$ cat config.mk
export PLATFORM = asap7
export DESIGN_NAME = ps2_host_tx
export DESIGN_NICKNAME = d
export VERILOG_FILES = /design/src/rtl/ps2_host_tx.sv
export SDC_FILE = /design/constraint.sdc
export NUM_CORES = 1
export LEC_CHECK = 0
export BUFFER_PORTS_ARGS = -buffer_cell BUFx2_ASAP7_75t_R
export CAP_MARGIN = 20
export CORE_ASPECT_RATIO = 0.6
export CORE_MARGIN = 0.75
export CORE_UTILIZATION = 45
export CORNER = WC
export DETAILED_ROUTE_END_ITERATION = 10
export PLACE_DENSITY_LB_ADDON = 0.25
export SYNTH_ARGS = -nofsm -noshare
export SYNTH_HDL_FRONTEND = slang
export SYNTH_SLANG_ARGS = --single-unit
export TNS_END_PERCENT = 10
$ cat constraint.sdc
# times in ps, capacitances in fF
create_clock -name clk -period 1083 [get_ports clk]
set_input_delay 216.6 -clock clk [delete_from_list [all_inputs] [get_ports clk]]
set_output_delay 216.6 -clock clk [all_outputs]
set_load 2 [all_outputs]
$ cat src/rtl/ps2_host_tx.sv
// ps2_host_tx - host-to-device PS/2 transmitter.
// Sends one command byte (start, 8 data bits LSB first, odd parity, stop) to a PS/2 device.
// The device supplies the bit clock. The host owns the bus only during the clock-inhibit
// and request-to-send phases. The lines are open-drain and are driven through pull-low enables.
// Optional feature macro: PS2_TX_RETRY_EN. When it is defined, the first NACK or timeout
// re-sends the same byte once, and only a second failure reports tx_error.
module ps2_host_tx #(
    parameter int INHIBIT_CYCLES = 12000,
    parameter int TIMEOUT_CYCLES = 2000000,
    parameter int FILTER_LEN     = 8
) (
    input  logic       clk,
    input  logic       reset,
    input  logic       tx_valid,
    input  logic [7:0] tx_data,
    output logic       tx_ready,
    output logic       tx_done,
    output logic       tx_error,
    input  logic       ps2_clk_in,
    input  logic       ps2_data_in,
    output logic       ps2_clk_oe,
    output logic       ps2_data_oe
);
    localparam int INH_W = $clog2(INHIBIT_CYCLES + 1);
    localparam int TMO_W = $clog2(TIMEOUT_CYCLES + 1);
    localparam int FLT_W = $clog2(FILTER_LEN + 1);

    typedef enum logic [2:0] {
        IDLE, INHIBIT, START, SHIFT, ACK, WAITIDLE, DONE, ERROR
    } state_t;

    state_t           state;
    logic [1:0]       clk_sync;
    logic [1:0]       data_sync;
    logic             clk_s;
    logic             data_s;
    logic             clk_filt;
    logic             clk_filt_d;
    logic [FLT_W-1:0] flt_cnt;
    logic             fall;
    logic [INH_W-1:0] inh_cnt;
    logic [TMO_W-1:0] tmo_cnt;
    logic [3:0]       bit_cnt;
    logic [9:0]       frame;
    logic [7:0]       data_q;
    logic             parity_q;
    logic             fail;
    logic             retry_ok;

    assign clk_s  = clk_sync[1];
    assign data_s = data_sync[1];

    // Two-flop synchronisers for both asynchronous lines; the idle bus level is high.
    // NOTE: sequential logic uses non-blocking assignments so every flop samples pre-edge values.
    always_ff @(posedge clk) begin
        if (reset) begin
            clk_sync  <= 2'b11;
            data_sync <= 2'b11;
        end else begin
            clk_sync  <= {clk_sync[0], ps2_clk_in};
            data_sync <= {data_sync[0], ps2_data_in};
        end
    end

    // Glitch filter: the clock level flips only after FILTER_LEN consecutive differing samples.
    always_ff @(posedge clk) begin
        if (reset) begin
            clk_filt   <= 1'b1;
            clk_filt_d <= 1'b1;
            flt_cnt    <= '0;
        end else begin
            clk_filt_d <= clk_filt;
            if (clk_s == clk_filt) begin
                flt_cnt <= '0;
            end else if (flt_cnt == FLT_W'(FILTER_LEN - 1)) begin
                clk_filt <= clk_s;
                flt_cnt  <= '0;
            end else begin
                flt_cnt <= flt_cnt + 1'b1;
            end
        end
    end

    assign fall = clk_filt_d & ~clk_filt;

    // A frame fails when the device is too slow, or when it leaves data high at the ACK clock.
    assign fail = ((state == SHIFT) || (state == ACK)) &&
                  ((tmo_cnt == TMO_W'(TIMEOUT_CYCLES - 1)) || ((state == ACK) && fall && data_s));

`ifdef PS2_TX_RETRY_EN
    logic retried;

    // Remembers that the current byte has already used its single retry.
    always_ff @(posedge clk) begin
        if (reset) begin
            retried <= 1'b0;
        end else if (tx_valid && tx_ready) begin
            retried <= 1'b0;
        end else if (fail) begin
            retried <= 1'b1;
        end
    end

    assign retry_ok = ~retried;
`else
    assign retry_ok = 1'b0;
`endif

    // Transmit sequencer. Each output is updated together with the state transition that implies it.
    always_ff @(posedge clk) begin
        if (reset) begin
            state       <= IDLE;
            tx_ready    <= 1'b1;
            tx_done     <= 1'b0;
            tx_error    <= 1'b0;
            ps2_clk_oe  <= 1'b0;
            ps2_data_oe <= 1'b0;
            inh_cnt     <= '0;
            tmo_cnt     <= '0;
            bit_cnt     <= '0;
            frame       <= '0;
            data_q      <= '0;
            parity_q    <= 1'b0;
        end else begin
            tx_done  <= 1'b0;
            tx_error <= 1'b0;
            if (fail) begin
                tmo_cnt <= '0;
                if (retry_ok) begin
                    state       <= INHIBIT;
                    inh_cnt     <= '0;
                    ps2_clk_oe  <= 1'b1;
                    ps2_data_oe <= 1'b0;
                end else begin
                    state       <= ERROR;
                    tx_error    <= 1'b1;
                    ps2_clk_oe  <= 1'b0;
                    ps2_data_oe <= 1'b0;
                end
            end else begin
                case (state)
                    IDLE: begin
                        if (tx_valid && tx_ready) begin
                            data_q     <= tx_data;
                            parity_q   <= ~^tx_data;
                            tx_ready   <= 1'b0;
                            ps2_clk_oe <= 1'b1;
                            inh_cnt    <= '0;
                            state      <= INHIBIT;
                        end
                    end
                    INHIBIT: begin
                        if (inh_cnt == INH_W'(INHIBIT_CYCLES - 1)) begin
                            ps2_data_oe <= 1'b1;
                            inh_cnt     <= '0;
                            state       <= START;
                        end else begin
                            inh_cnt <= inh_cnt + 1'b1;
                        end
                    end
                    START: begin
                        // Release the clock while keeping data low; the low data line is the start bit.
                        ps2_clk_oe <= 1'b0;
                        frame      <= {1'b1, parity_q, data_q};
                        bit_cnt    <= '0;
                        tmo_cnt    <= '0;
                        state      <= SHIFT;
                    end
                    SHIFT: begin
                        tmo_cnt <= tmo_cnt + 1'b1;
                        if (fall) begin
                            ps2_data_oe <= ~frame[0];
                            frame       <= {1'b0, frame[9:1]};
                            if (bit_cnt == 4'd9) begin
                                state <= ACK;
                            end else begin
                                bit_cnt <= bit_cnt + 1'b1;
                            end
                        end
                    end
                    ACK: begin
                        tmo_cnt <= tmo_cnt + 1'b1;
                        if (fall) begin
                            state <= WAITIDLE;
                        end
                    end
                    WAITIDLE: begin
                        if (clk_filt && data_s) begin
                            tx_done <= 1'b1;
                            state   <= DONE;
                        end
                    end
                    DONE, ERROR: begin
                        tx_ready <= 1'b1;
                        state    <= IDLE;
                    end
                    default: begin
                        state <= IDLE;
                    end
                endcase
            end
        end
    end

endmodule

---- Word level (Yosys, flattened, before mapping) ----
Index checks and enable logic that the tools add are counted.
W data, S select, Z words.
word-level totals
  register bits ........................... 76
  input bits .............................. 13
operators by class
  add/sub/neg operators ................... 4
  eq/ne operators ......................... 22
  muxes and demuxes ....................... 27
  bitwise gates (word level) .............. 6
  reductions and logical operators ........ 29
operators with widths
  operator                 number
  $mux W14                 3
  $pmux W21 S2             1
  $pmux W14 S2             1
  $add A21 B1 Y21 const B  1
  $eq A21 B21 Y1 const B   1
  $mux W3                  7
  $pmux W3 S7              1
  $pmux W10 S2             1
  $ne A3 B3 Y1 const B     5
  $reduce_and A3 Y1        5
  $add A14 B1 Y14 const B  1
  $eq A14 B14 Y1 const B   1
  $eq A3 B3 Y1 const B     4
  $reduce_bool A2 Y1       6
  $mux W10                 1
  $add A4 B1 Y4 const B    2
  $mux W4                  2
  $ne A2 B2 Y1 const B     4
  $pmux W4 S2              1
  $reduce_xnor A8 Y1       1
  $eq A3 B2 Y1 const B     2
  $mux W1                  6
  $pmux W1 S2              3
  $reduce_and A6 Y1        1
  14 further kinds         27

---- Longest topological paths before layout ----
Gate-level depths: netlist (run 1).
  depth in word-level cells ............... 8
  depth in mapped cells ................... 10

---- Least setup slack after synthesis (run 1) ----
No wires, ideal clock.
  kind .................................... register -> register
  start ................................... register tmo_cnt[1]
  end ..................................... register tmo_cnt[18]
  setup time .............................. 27.8 ps
  arrival time ............................ 584.7 ps
  required time ........................... 1055.2 ps
  path slack .............................. 470.5 ps
  cell stages (with the launch flop) ...... 8
  path buffers ............................ 0
  clock period less this slack ............ 612.5 ps
  cells stage by stage .................... DFFHQNx1 > OR4x2 > OR5x1 > OR5x2 > OR3x1 > OR4x1 > XOR2x2 > AND2x4
on the way
  word-level cells in the longest chain between the ends .. 4
  elaborated cells between the ends (all ways) .. 6
ends and longest elaborated chain
  what                                                                     RTL line  RTL
  from (decl)                                                              42        logic [TMO_W-1:0] tmo_cnt;
  from (signal assigned)                                                   170       tmo_cnt <= tmo_cnt + 1'b1;
  from (signal assigned)                                                   182       tmo_cnt <= tmo_cnt + 1'b1;
  parallel branches: the longest is 4 deep, another holds $add A21 B1 Y21  --
Several ways; the timed one is not identified.
A chain may end at the register's enable or synchronous reset.

---- Worst setup path in the final report (run 1) ----
  start ................................... register state[2]
  end ..................................... register state[0]
on the way
  word-level cells in the longest chain between the ends .. 7
  elaborated cells between the ends (all ways) .. 23
ends and longest elaborated chain
  what                                                    RTL line     RTL
  from (decl)                                             32           state_t state;
  from (signal assigned)                                  112          state <= IDLE;
  from (signal assigned)                                  130          state <= INHIBIT;
  from (signal assigned)                                  135          state <= ERROR;
  $eq A3 B3 Y1                                            87, 88, 141
  $logic_and A1 B1 Y1 (2 in series)                       88           ((tmo_cnt == TMO_W'(TIMEOUT_CYCLES - 1)) || ((state == ACK) && fall && data_s));
  $logic_or A1 B1 Y1                                      88
  $logic_and A1 B1 Y1                                     87           assign fail = ((state == SHIFT) || (state == ACK)) &&
  $ne A3 B3 Y1 (no line) or $ne A3 B2 Y1 (tied branches)  --
  $reduce_and A6 Y1 (no line)                             --
Several ways; a longest one is shown, not always the timed one.

==> out/qor.yml, run 1 <==
outcome:
  outcome: "finished, final reports clean"
floorplanning:
  pin_count: 18
  fp.dieW_um: 15.7
  die_area_um2: 157
  coreArea_um2: 118
  initial_core_util_pct: 45.9
  die_height_um: 10.0
  num_rows: 31
clock_tree:
  htree_levels: 3
  ctsRootBufferMaster: "BUFx4"
  cts_tree: "built"
  hold_buffers: 0
  insertion_delay_ps: 92
  clockBufferDepth: 2
  postCtsSetupBuffers: 0
  cts_inserted_buffers: 9
  cts.sinks: 76
  cts_resized: 0
  path_clk_slew_ps: 37
drt:
  drtPass1Iterations: 4
  vias_per_cell: 7.37
  drc: 0
  via_count: 3537
  routed_wl_um: 912
  wire_per_inst_um: 1.90
  antenna_left: 0
  drt_iter0_markers: 82
setup_path:
  crit_chain: "INVx1 -> OR3x1 -> NAND2x1 -> OA211x2 -> AO21x1 -> NAND2x1 -> AND3x1"
  crit_slowest_cell: "DFFHQNx1"
  reg2regPathDepth: 7
  crit_buf_inv: 1
  r2r_start: "state[2]$_SDFFE_PP0P_"
  critPathMaxFanout: 17
  criticalPathCategory: "reg2reg"
  critPathTopFamily: "simple AND/OR/NAND/NOR gates"
  cp.required_ps: 1154
  crit_start: "state[2]$_SDFFE_PP0P_"
  critPathCaptureType: "register"
  r2r_end: "state[0]$_SDFFE_PP0P_"
  cp_slowest_stage_delay_ps: 136
  critPathLaunchType: "register"
  crit_arrival_ps: 727
  r2r_slack_ps: 427
  cp_common_cell: "NAND2x1"
global_routing:
  grt_overflow: 0
  grt_pass1_vias: 3245
  grt_use_total_pct: 7.44
  grt_pass1_wl_mm: 1.50
  grt_max_degree: 22
sta:
  clock_skew_ps: 7.77
  worst_slack_ps: 427
  layout_worst_path_cycle_share_pct: 60.6
  setup_viol: 0
  fin_crit_ps: 656
  tightest_slew_ps: 200
  rsz0062_at_grt: "no"
  timing.fmax_mhz: 1520
  tns_ps: 0
  maxSlewHeadroom_pct: 37.3
  hold_slack_ps: 73.5
  final_hold_viol_count: 0
  finalMaxSlewViolations: 0
logic_synthesis:
  synthArstFlopShare_pct: 0
  synth_most_common_cell: "DFFHQNx1"
  yosys_warnings: 1
  synth_comb_area_leader: "simple AND/OR/NAND/NOR gates"
  syn_avg_cell_area_um2: 0.131
  yosys.area_share.adder_pct: 0
  synth_compound_area_share_pct: 19.7
  synthXorXnorAreaFrac_pct: 4.72
  ys.flop_type: "DFFHQNx1"
  ys_ff_latch: 76
  synthesis.nets: 428
  synthTopCellsByArea: "DFFHQNx1 (41%), NAND2x1 (5.6%), OA211x2 (5.6%), AND3x1 (5.2%), BUFx2 (4.3%)"
  syn_area_um2: 54.3
  yosys-top-cells-count: "DFFHQNx1 (76), INVx1 (35), NAND2x1 (35)"
  synth-simple-area-share_pct: 27.7
  yosysTopAreaCellShare_pct: 40.8
  netlist_instances: 415
  yosysTopAreaCell: "DFFHQNx1"
  ys_types: 31
  ys_seq_area_share_pct: 40.8
final_layout:
  area_growth_syn_to_layout_pct: 5.12
  layout.nets: 426
  final_layout_size_suffix_gt1_share_pct: 34.0
  diodes: 0
pwr:
  power_density_nw_per_um2: 3280
  total_leakage_power_nw: 711
  peakVddDrop_v: 0.00104
hold_path:
  hold_depth: 1
  hold_end: "data_sync[1]$_SDFF_PP1_"
  min_from: "data_sync[0]$_SDFF_PP1_"
  min_path_type: "reg2reg"
placement:
  portBuffers: 17
  routabilityCongestion: 0.546
  pre_cts_slack_ps: 427
  hpwl_um: 642
flow_run:
  max_cap_viol_count: 0
-- power by group --
part           total [mW]  switching (mW)  leakage (nW)  internal (mW)
clock              0.0466          0.0224          33.5         0.0241
combinational      0.0544          0.0279           477         0.0260
sequential         0.0866         0.00684           201         0.0796
-- logic make-up after synthesis --
logic type,after synthesis
simple gates,165
buf+inv,67
flops,76
compound gates,91
xor+xnor,16
-- worst reg2reg max path: stages, from the launching register on --
cell and delay [ps]:
DFFHQNx1 136, INVx1 69, OR3x1 120, NAND2x1 95
OA211x2 93, AO21x1 56, NAND2x1 26, AND3x1 41
-- cell type report --
cell class / count / area [µm²]
fill: 594 / 61.3
multi-input combinational: 272 / 28.3
sequential: 76 / 22.2
tap: 62 / 1.81
clock buffer: 14 / 1.78
inverter: 35 / 1.53
timing repair buffer: 19 / 1.39
clock inverter: 2 / 0.146
-- worst max-delay path by stage --
stage,slack [ps],to,cells after the start
floorplan,470,tmo_cnt[18]$_SDFFE_PP0P_,7
global placement,439,tmo_cnt[17]$_SDFFE_PP0P_,5
detailed placement,427,tmo_cnt[17]$_SDFFE_PP0P_,5
CTS,434,state[0]$_SDFFE_PP0P_,7
global route,399,state[0]$_SDFFE_PP0P_,7
finish,427,state[0]$_SDFFE_PP0P_,7
-- registers in the layout (all words and copies together), names as in the netlist --
| name | count |
|---|---|
| bit_cnt | 4 |
| tmo_cnt | 21 |
| ps2_clk_oe | 1 |
| ps2_data_oe | 1 |
| frame | 10 |
| tx_error | 1 |
| clk_filt | 1 |
| clk_sync | 2 |
| tx_done | 1 |
| data_sync | 2 |
| flt_cnt | 4 |
| parity_q | 1 |
| clk_filt_d | 1 |
| inh_cnt | 14 |
| state | 3 |
| tx_ready | 1 |
| data_q | 8 |
-- per-layer routing --
metal  up-vias  global-route usage, %  wire length, µm
M7           -                      0                0
M5           0                   1.66               13
M4          19                   2.77               69
M2        1949                   19.4              442
M6           0                      0                0
M1        1429                      -                -
M3         140                   12.6              388
-- through the flow --
step,power (mW),area (µm²),instances,util [%]
floorplan,0.140,54.3,415,-
global placement,0.143,55.2,464,46.6
detailed placement,0.144,55.2,464,46.6
CTS,0.188,57.1,480,48.2
global route,0.194,57.1,480,48.2
finish,0.188,57.1,480,48.2
-- placed cells by master (no fill, tap or decap), drive strengths merged --
| master | instances |
|---|---|
| DFFHQN | 76 |
| INV | 37 |
| NAND2 | 35 |
| AND3 | 33 |
| BUF | 33 |
| OA211 | 26 |
| AND2 | 21 |
| OR2 | 20 |
| OR3 | 20 |
| OA21 | 17 |
| AO21 | 15 |
| OR4 | 14 |
| NOR2 | 11 |
| OAI21 | 11 |
| AOI211 | 10 |
| XNOR2 | 9 |
| OR5 | 8 |
| XOR2 | 7 |
| AOI21 | 5 |
| AO221 | 3 |
| AND4 | 2 |
| OAI22 | 1 |
| AO33 | 1 |
| AND5 | 1 |
| AO32 | 1 |
| AO22 | 1 |
(Power assumes the default switching activity.)
==> inputs of run 2 (changes only) <==
clock period = 670 ps   (was 1083 ps; I/O delays follow)
==> out/qor.yml, run 2 (synthesis gave the netlist of run 1 again) <==
outcome:
  outcome: "finished, final reports clean"
drt:
  antenna_left: 0  # unchanged
  routed_wl_um: 877  # -3.8%
  vias_per_cell: 7.24  # -1.8%
  via_count: 3502  # -0.99%
  drt_iter0_markers: 77  # -6.1%
  wire_per_inst_um: 1.81  # -4.6%
  drtPass1Iterations: 3  # -1
  drc: 0  # unchanged
global_routing:
  grt_util_m2_pct: 19.3  # -0.10 points
  grt_pass1_wl_mm: 1.48  # -1.7%
  grt_max_degree: 21  # -4.5%
  grt_use_total_pct: 7.29  # -0.15 points
  use_m4_pct: 2.89  # +0.13 points
  grt_util_m3_pct: 11.9  # -0.74 points
  busiest_layer: "M2"
  grt_overflow: 0  # unchanged
  grt_pass1_vias: 3191  # -1.7%
clock_tree:
  cts_tree: "built"
  cts_inserted_buffers: 9  # unchanged
  postCtsSetupBuffers: 0  # unchanged
  cts_resized: 0  # unchanged
  insertion_delay_ps: 90  # -2 ps
  clockBufferDepth: 2  # unchanged
  cts.sinks: 76  # unchanged
  path_clk_slew_ps: 34  # -2 ps
  htree_levels: 3  # unchanged
  ctsRootBufferMaster: "BUFx4"
  hold_buffers: 0  # unchanged
sta:
  setup_viol: 0  # unchanged
  timing.fmax_mhz: 1610  # +5.8%
  rsz0062_at_grt: "no"
  finalMaxSlewViolations: 0  # unchanged
  final_hold_viol_count: 0  # unchanged
  hold_slack_ps: 69.3  # -4.20 ps
  tns_ps: 0  # unchanged
  fin_crit_ps: 620  # -36.1 ps
  maxSlewHeadroom_pct: 49.3  # +12 points
  clock_skew_ps: 6.05  # -1.72 ps
  layout_worst_path_cycle_share_pct: 92.5  # +32 points
  tightest_slew_ps: 162  # -38.3 ps
pwr:
  power_frac_seq_pct: 47.9  # +1.7 points
  clkPwrFrac_pct: 21.8  # -3.0 points
  p_int_uw: 201  # +55%
  peakVddDrop_v: 0.00194  # +87%
  combPwrFrac_pct: 30.2  # +1.2 points
  power_density_nw_per_um2: 5100  # +55%
  total_leakage_power_nw: 710  # -0.23%
  netSwitchingPower_uw: 89.4  # +57%
  power_uw: 291  # +55%
  power_switching_share_pct: 30.7  # +0.26 points
final_layout:
  final_core_util_pct: 48.2  # about the same
  reg_top3: "tmo_cnt x21, inh_cnt x14, frame x10"
  diodes: 0  # unchanged
  largest_reg_flops: 21  # unchanged
  layout_common_cells: "DFFHQNx1 (76), INVx1 (35), NAND2x1 (35)"
  area_growth_syn_to_layout_pct: 5.07  # about the same
  final_layout_size_suffix_gt1_share_pct: 34.6  # +0.63 points
  fin_area_um2: 57.1  # about the same
  layout.nets: 431  # +1.2%
  layout_commonest_cell: "DFFHQNx1"
  regMostFlops: "tmo_cnt"
placement:
  portBuffers: 17  # unchanged
  hpwl_um: 618  # -3.8%
  placedInstanceArea_um2: 55.6  # +0.66%
  routabilityCongestion: 0.546  # about the same
flow_run:
  max_cap_viol_count: 0  # unchanged
hold_path:
  min_path_type: "reg2reg"
setup_path:
  critPathMaxFanout: 6  # -11
  crit_arrival_ps: 696  # -30 ps
  critPathLaunchType: "register"
  critPathCaptureType: "register"
  cp.required_ps: 746  # -407 ps
  criticalPathCategory: "reg2reg"
floorplanning:
  die_area_um2: 157  # unchanged
  num_rows: 31  # unchanged
  initial_core_util_pct: 45.9  # unchanged
  pin_count: 18  # unchanged
  coreArea_um2: 118  # unchanged
  die_height_um: 10.0  # unchanged
  fp.dieW_um: 15.7  # unchanged
## run 2: per-stage QoR
stage	std cells	setup slack (ps)
floorplan	415	57.5
global placement	469	56.4
detailed placement	469	50.1
CTS	484	52.5
global route	484	37.0
finish	484	50.1
## run 2: worst paths after layout
check	depth (start not counted)	start	to	slack [ps]
setup / recovery	7	tmo_cnt[2]$_SDFFE_PP0P_	tmo_cnt[18]$_SDFFE_PP0P_	50
hold / removal	1	clk_sync[0]$_SDFF_PP1_	clk_sync[1]$_SDFF_PP1_	69
setup reg to reg	7	tmo_cnt[2]$_SDFFE_PP0P_	tmo_cnt[18]$_SDFFE_PP0P_	50
hold reg to reg	1	clk_sync[0]$_SDFF_PP1_	clk_sync[1]$_SDFF_PP1_	69
## run 2: power by group through the flow
stage                     clock network, mW  logic (mW)  registers, mW
final                                0.0636      0.0880          0.139
after global routing                 0.0683      0.0934          0.140
after CTS                            0.0644      0.0883          0.139
after detailed placement                  0      0.0879          0.144
after global placement                    0      0.0878          0.144
after floorplan                           0      0.0858          0.140
## run 2: critical path, cell delays in order (launching register included)
cell      delay [ps]
DFFHQNx1          97
OR4x2             86
OR5x1             96
OR5x2            109
OR3x1             65
OR4x1             70
XOR2x2            55
AND2x4            26
## run 2: per-layer routing
layer,vias up,wire [µm]
M2,1895,430
M4,15,65
M6,0,0
M7,-,0
M1,1438,-
M3,154,365
M5,0,16
## run 2: final cells by class
| class | count | area [µm²] |
|---|---|---|
| timing repair buffer | 24 | 1.75 |
| clock inverter | 1 | 0.0729 |
| sequential | 76 | 22.2 |
| multi-input combinational | 272 | 28.3 |
| inverter | 35 | 1.53 |
| tap | 62 | 1.81 |
| fill | 567 | 61.3 |
| clock buffer | 14 | 1.46 |
==> inputs of run 3 (changes only) <==
ABC_AREA = 1   (was not set)
==> out/qor.yml, run 3 <==
setup_path:
  reg2regPathDepth: 10  # +3
  criticalPathCategory: "reg2reg"
  critPathLaunchType: "register"
  crit_slowest_cell: "DFFHQNx1"
  critPathTopFamily: "simple AND/OR/NAND/NOR gates"
  cp_common_cell: "NOR2x1"
  crit_chain: "INVx3 -> NOR2x2 -> NAND2x2 -> BUFx2 -> NOR2x1 -> NOR3x1 -> NAND2x1 -> AOI21x1 -> NOR2x1 -> NOR2x1"
  crit_arrival_ps: 636  # -60 ps
  crit_buf_inv: 2  # +2
  r2r_start: "state[2]$_SDFFE_PP0P_"
  critPathMaxFanout: 21  # +15
  r2r_end: "state[1]$_SDFFE_PP0P_"
  r2r_slack_ps: 105  # +55 ps
  cp.required_ps: 741  # -5 ps
  critPathCaptureType: "register"
  cp_slowest_stage_delay_ps: 118  # +9 ps
drt:
  via_count: 4023  # +15%
  routed_wl_mm: 1.06  # +20%
  drt_iter0_markers: 88  # +14%
  vias_per_cell: 6.75  # -6.7%
  drtPass1Iterations: 3  # unchanged
  antenna_left: 0  # unchanged
  drc: 0  # unchanged
  wire_per_inst_um: 1.77  # -2.2%
pwr:
  power_uw: 321  # +10%
  total_leakage_power_nw: 748  # +5.4%
  peakVddDrop_v: 0.00156  # -19%
  power_density_nw_per_um2: 4830  # -5.3%
floorplanning:
  fp.dieW_um: 16.7  # +6.6%
  initial_core_util_pct: 46.3  # +0.40 points
  num_rows: 33  # +6.5%
  die_area_um2: 178  # +13%
  die_height_um: 10.6  # +6.2%
  coreArea_um2: 135  # +14%
  pin_count: 18  # unchanged
final_layout:
  diodes: 0  # unchanged
  layout_common_cells: "DFFHQNx1 (76), INVx1 (75), NOR2x1 (69)"
  finalNonFillerCells: 596  # +23%
  layout.nets: 539  # +25%
  largest_reg_flops: 21  # unchanged
  final_core_util_pct: 49.2  # +0.94 points
  area_growth_syn_to_layout_pct: 6.20
  fin_area_um2: 66.5  # +16%
  multi_input_area_um2: 35.2  # +24%
  layout_commonest_cell: "DFFHQNx1"
  regMostFlops: "tmo_cnt"
  n_fill_cell: 713  # +26%
  final_layout_size_suffix_gt1_share_pct: 19.1  # -16 points
  reg_top3: "tmo_cnt x21, inh_cnt x14, frame x10"
  seq_area_um2: 22.2  # unchanged
sta:
  final_hold_viol_count: 0  # unchanged
  rsz0062_at_grt: "no"
  setup_viol: 0  # unchanged
  finalMaxSlewViolations: 0  # unchanged
  timing.fmax_mhz: 1770  # +9.8%
  tightest_slew_ps: 150  # -12.0 ps
  clock_skew_ps: 6.00  # -0.0514 ps
  hold_slack_ps: 69.8  # +0.553 ps
  maxSlewHeadroom_pct: 53.1  # +3.7 points
  worst_slack_ps: 105  # +55.3 ps
  layout_worst_path_cycle_share_pct: 84.3  # -8.3 points
  tns_ps: 0  # unchanged
  fin_crit_ps: 565  # -55.3 ps
global_routing:
  grt_max_degree: 23  # +9.5%
  grt_pass1_vias: 3696  # +16%
  grt_overflow: 0  # unchanged
  grt_use_total_pct: 7.70  # +0.41 points
  grt_pass1_wl_mm: 1.74  # +18%
flow_run:
  max_cap_viol_count: 0  # unchanged
placement:
  portBuffers: 17  # unchanged
  dp_cells: 581  # +24%
  hpwl_um: 805  # +30%
  routabilityCongestion: 0.571  # +4.5%
  placedInstanceArea_um2: 64.5  # +16%
  pre_cts_slack_ps: 109  # +58.6 ps
logic_synthesis:
  yosysTopAreaCell: "DFFHQNx1"
  syn_avg_cell_area_um2: 0.122  # -7.0%
  synthArstFlopShare_pct: 0  # unchanged
  synthesis.nets: 527  # +23%
  ys_seq_area_share_pct: 35.4  # -5.4 points
  ys_ff_latch: 76  # unchanged
  yosys-top-cells-count: "DFFHQNx1 (76), INVx1 (76), NOR2x1 (69)"
  ys.flop_type: "DFFHQNx1"
  netlist_instances: 514  # +24%
  ys_types: 34  # +9.7%
  yosysTopAreaCellShare_pct: 35.4  # -5.4 points
  yosys_warnings: 1  # unchanged
  syn_area_um2: 62.6  # +15%
  synthTopCellsByArea: "DFFHQNx1 (35%), NOR2x1 (9.6%), NAND2x1 (7.7%), OAI21x1 (5.6%), INVx1 (5.3%)"
clock_tree:
  cts_tree: "built"
  clockBufferDepth: 2  # unchanged
  ctsRootBufferMaster: "BUFx4"
  cts.sinks: 76  # unchanged
  hold_buffers: 0  # unchanged
  cts_inserted_buffers: 9  # unchanged
  path_clk_slew_ps: 34  # about the same
  htree_levels: 3  # unchanged
  insertion_delay_ps: 93  # +2 ps
  cts_resized: 0  # unchanged
  postCtsSetupBuffers: 0  # unchanged
hold_path:
  min_from: "data_sync[0]$_SDFF_PP1_"
  hold_end: "data_sync[1]$_SDFF_PP1_"
  hold_depth: 1  # unchanged
  min_path_type: "reg2reg"
outcome:
  outcome: "finished, final reports clean"
## run 3: cell count changes in the layout (fill, tap and decap cells not counted), sizes merged, moves of 9 or more
| cell | delta |
|---|---|
| INV | +47 |
| AOI21 | +23 |
| NOR3 | +9 |
| OR4 | -10 |
| OAI21 | +19 |
| NOR2 | +60 |
| AND2 | -10 |
| OR2 | -18 |
| OA211 | -24 |
| NAND2 | +25 |
## run 3: how the worst max path moves through the flow
stage / start / to / slack (ps) / depth (start not counted)
floorplan: state[2]$_SDFFE_PP0P_ / tmo_cnt[7]$_SDFFE_PP0P_ / 235 / 9
global placement: state[2]$_SDFFE_PP0P_ / state[1]$_SDFFE_PP0P_ / 122 / 10
detailed placement: state[2]$_SDFFE_PP0P_ / state[1]$_SDFFE_PP0P_ / 109 / 10
CTS: state[2]$_SDFFE_PP0P_ / state[1]$_SDFFE_PP0P_ / 106 / 10
global route: state[2]$_SDFFE_PP0P_ / state[1]$_SDFFE_PP0P_ / 72 / 10
finish: state[2]$_SDFFE_PP0P_ / state[1]$_SDFFE_PP0P_ / 105 / 10
## run 3: kinds of logic after synthesis
kind of cell	share of synthesized area [%]
simple gates	31.6
compound gates	20.9
flops	35.4
buf+inv	8.41
xor+xnor	3.59
## run 3: layer usage
metal / vias to the layer above / part of all wire [%] / wire length, µm / global-route usage [%]
M7: - / 0 / 0 / 0
M6: 0 / 0 / 0 / 0
M5: 0 / 1.4 / 15 / 1.94
M4: 15 / 7.0 / 74 / 2.26
M3: 142 / 41 / 434 / 12.4
M2: 2192 / 50 / 531 / 21.1
M1: 1674 / - / - / -
## run 3: final cells by class
class                   count  share of cell area, %
flip-flops and latches     76                   33.3
inverters                  81                   5.55
clock inverters             2                  0.219
well taps                  66                   2.90
repair buffers             20                   2.33
multi-input cells         338                   52.9
clock buffers              13                   2.76
## run 3: worst reg2reg max path: cells and delay by family, from the launching register on
| family | cells | stage delay [ps] |
|---|---|---|
| buffers and inverters | 2 | 138 |
| flip-flops | 1 | 118 |
| AND/OR/NAND/NOR | 7 | 251 |
| AO/OA/AOI/OAI | 1 | 37 |
## run 3: report_power, final
group          internal (mW)  switching [mW]  total, mW
clock network         0.0425          0.0364     0.0789
logic                 0.0395          0.0629      0.103
registers              0.128          0.0109      0.139
total                  0.210           0.110      0.321
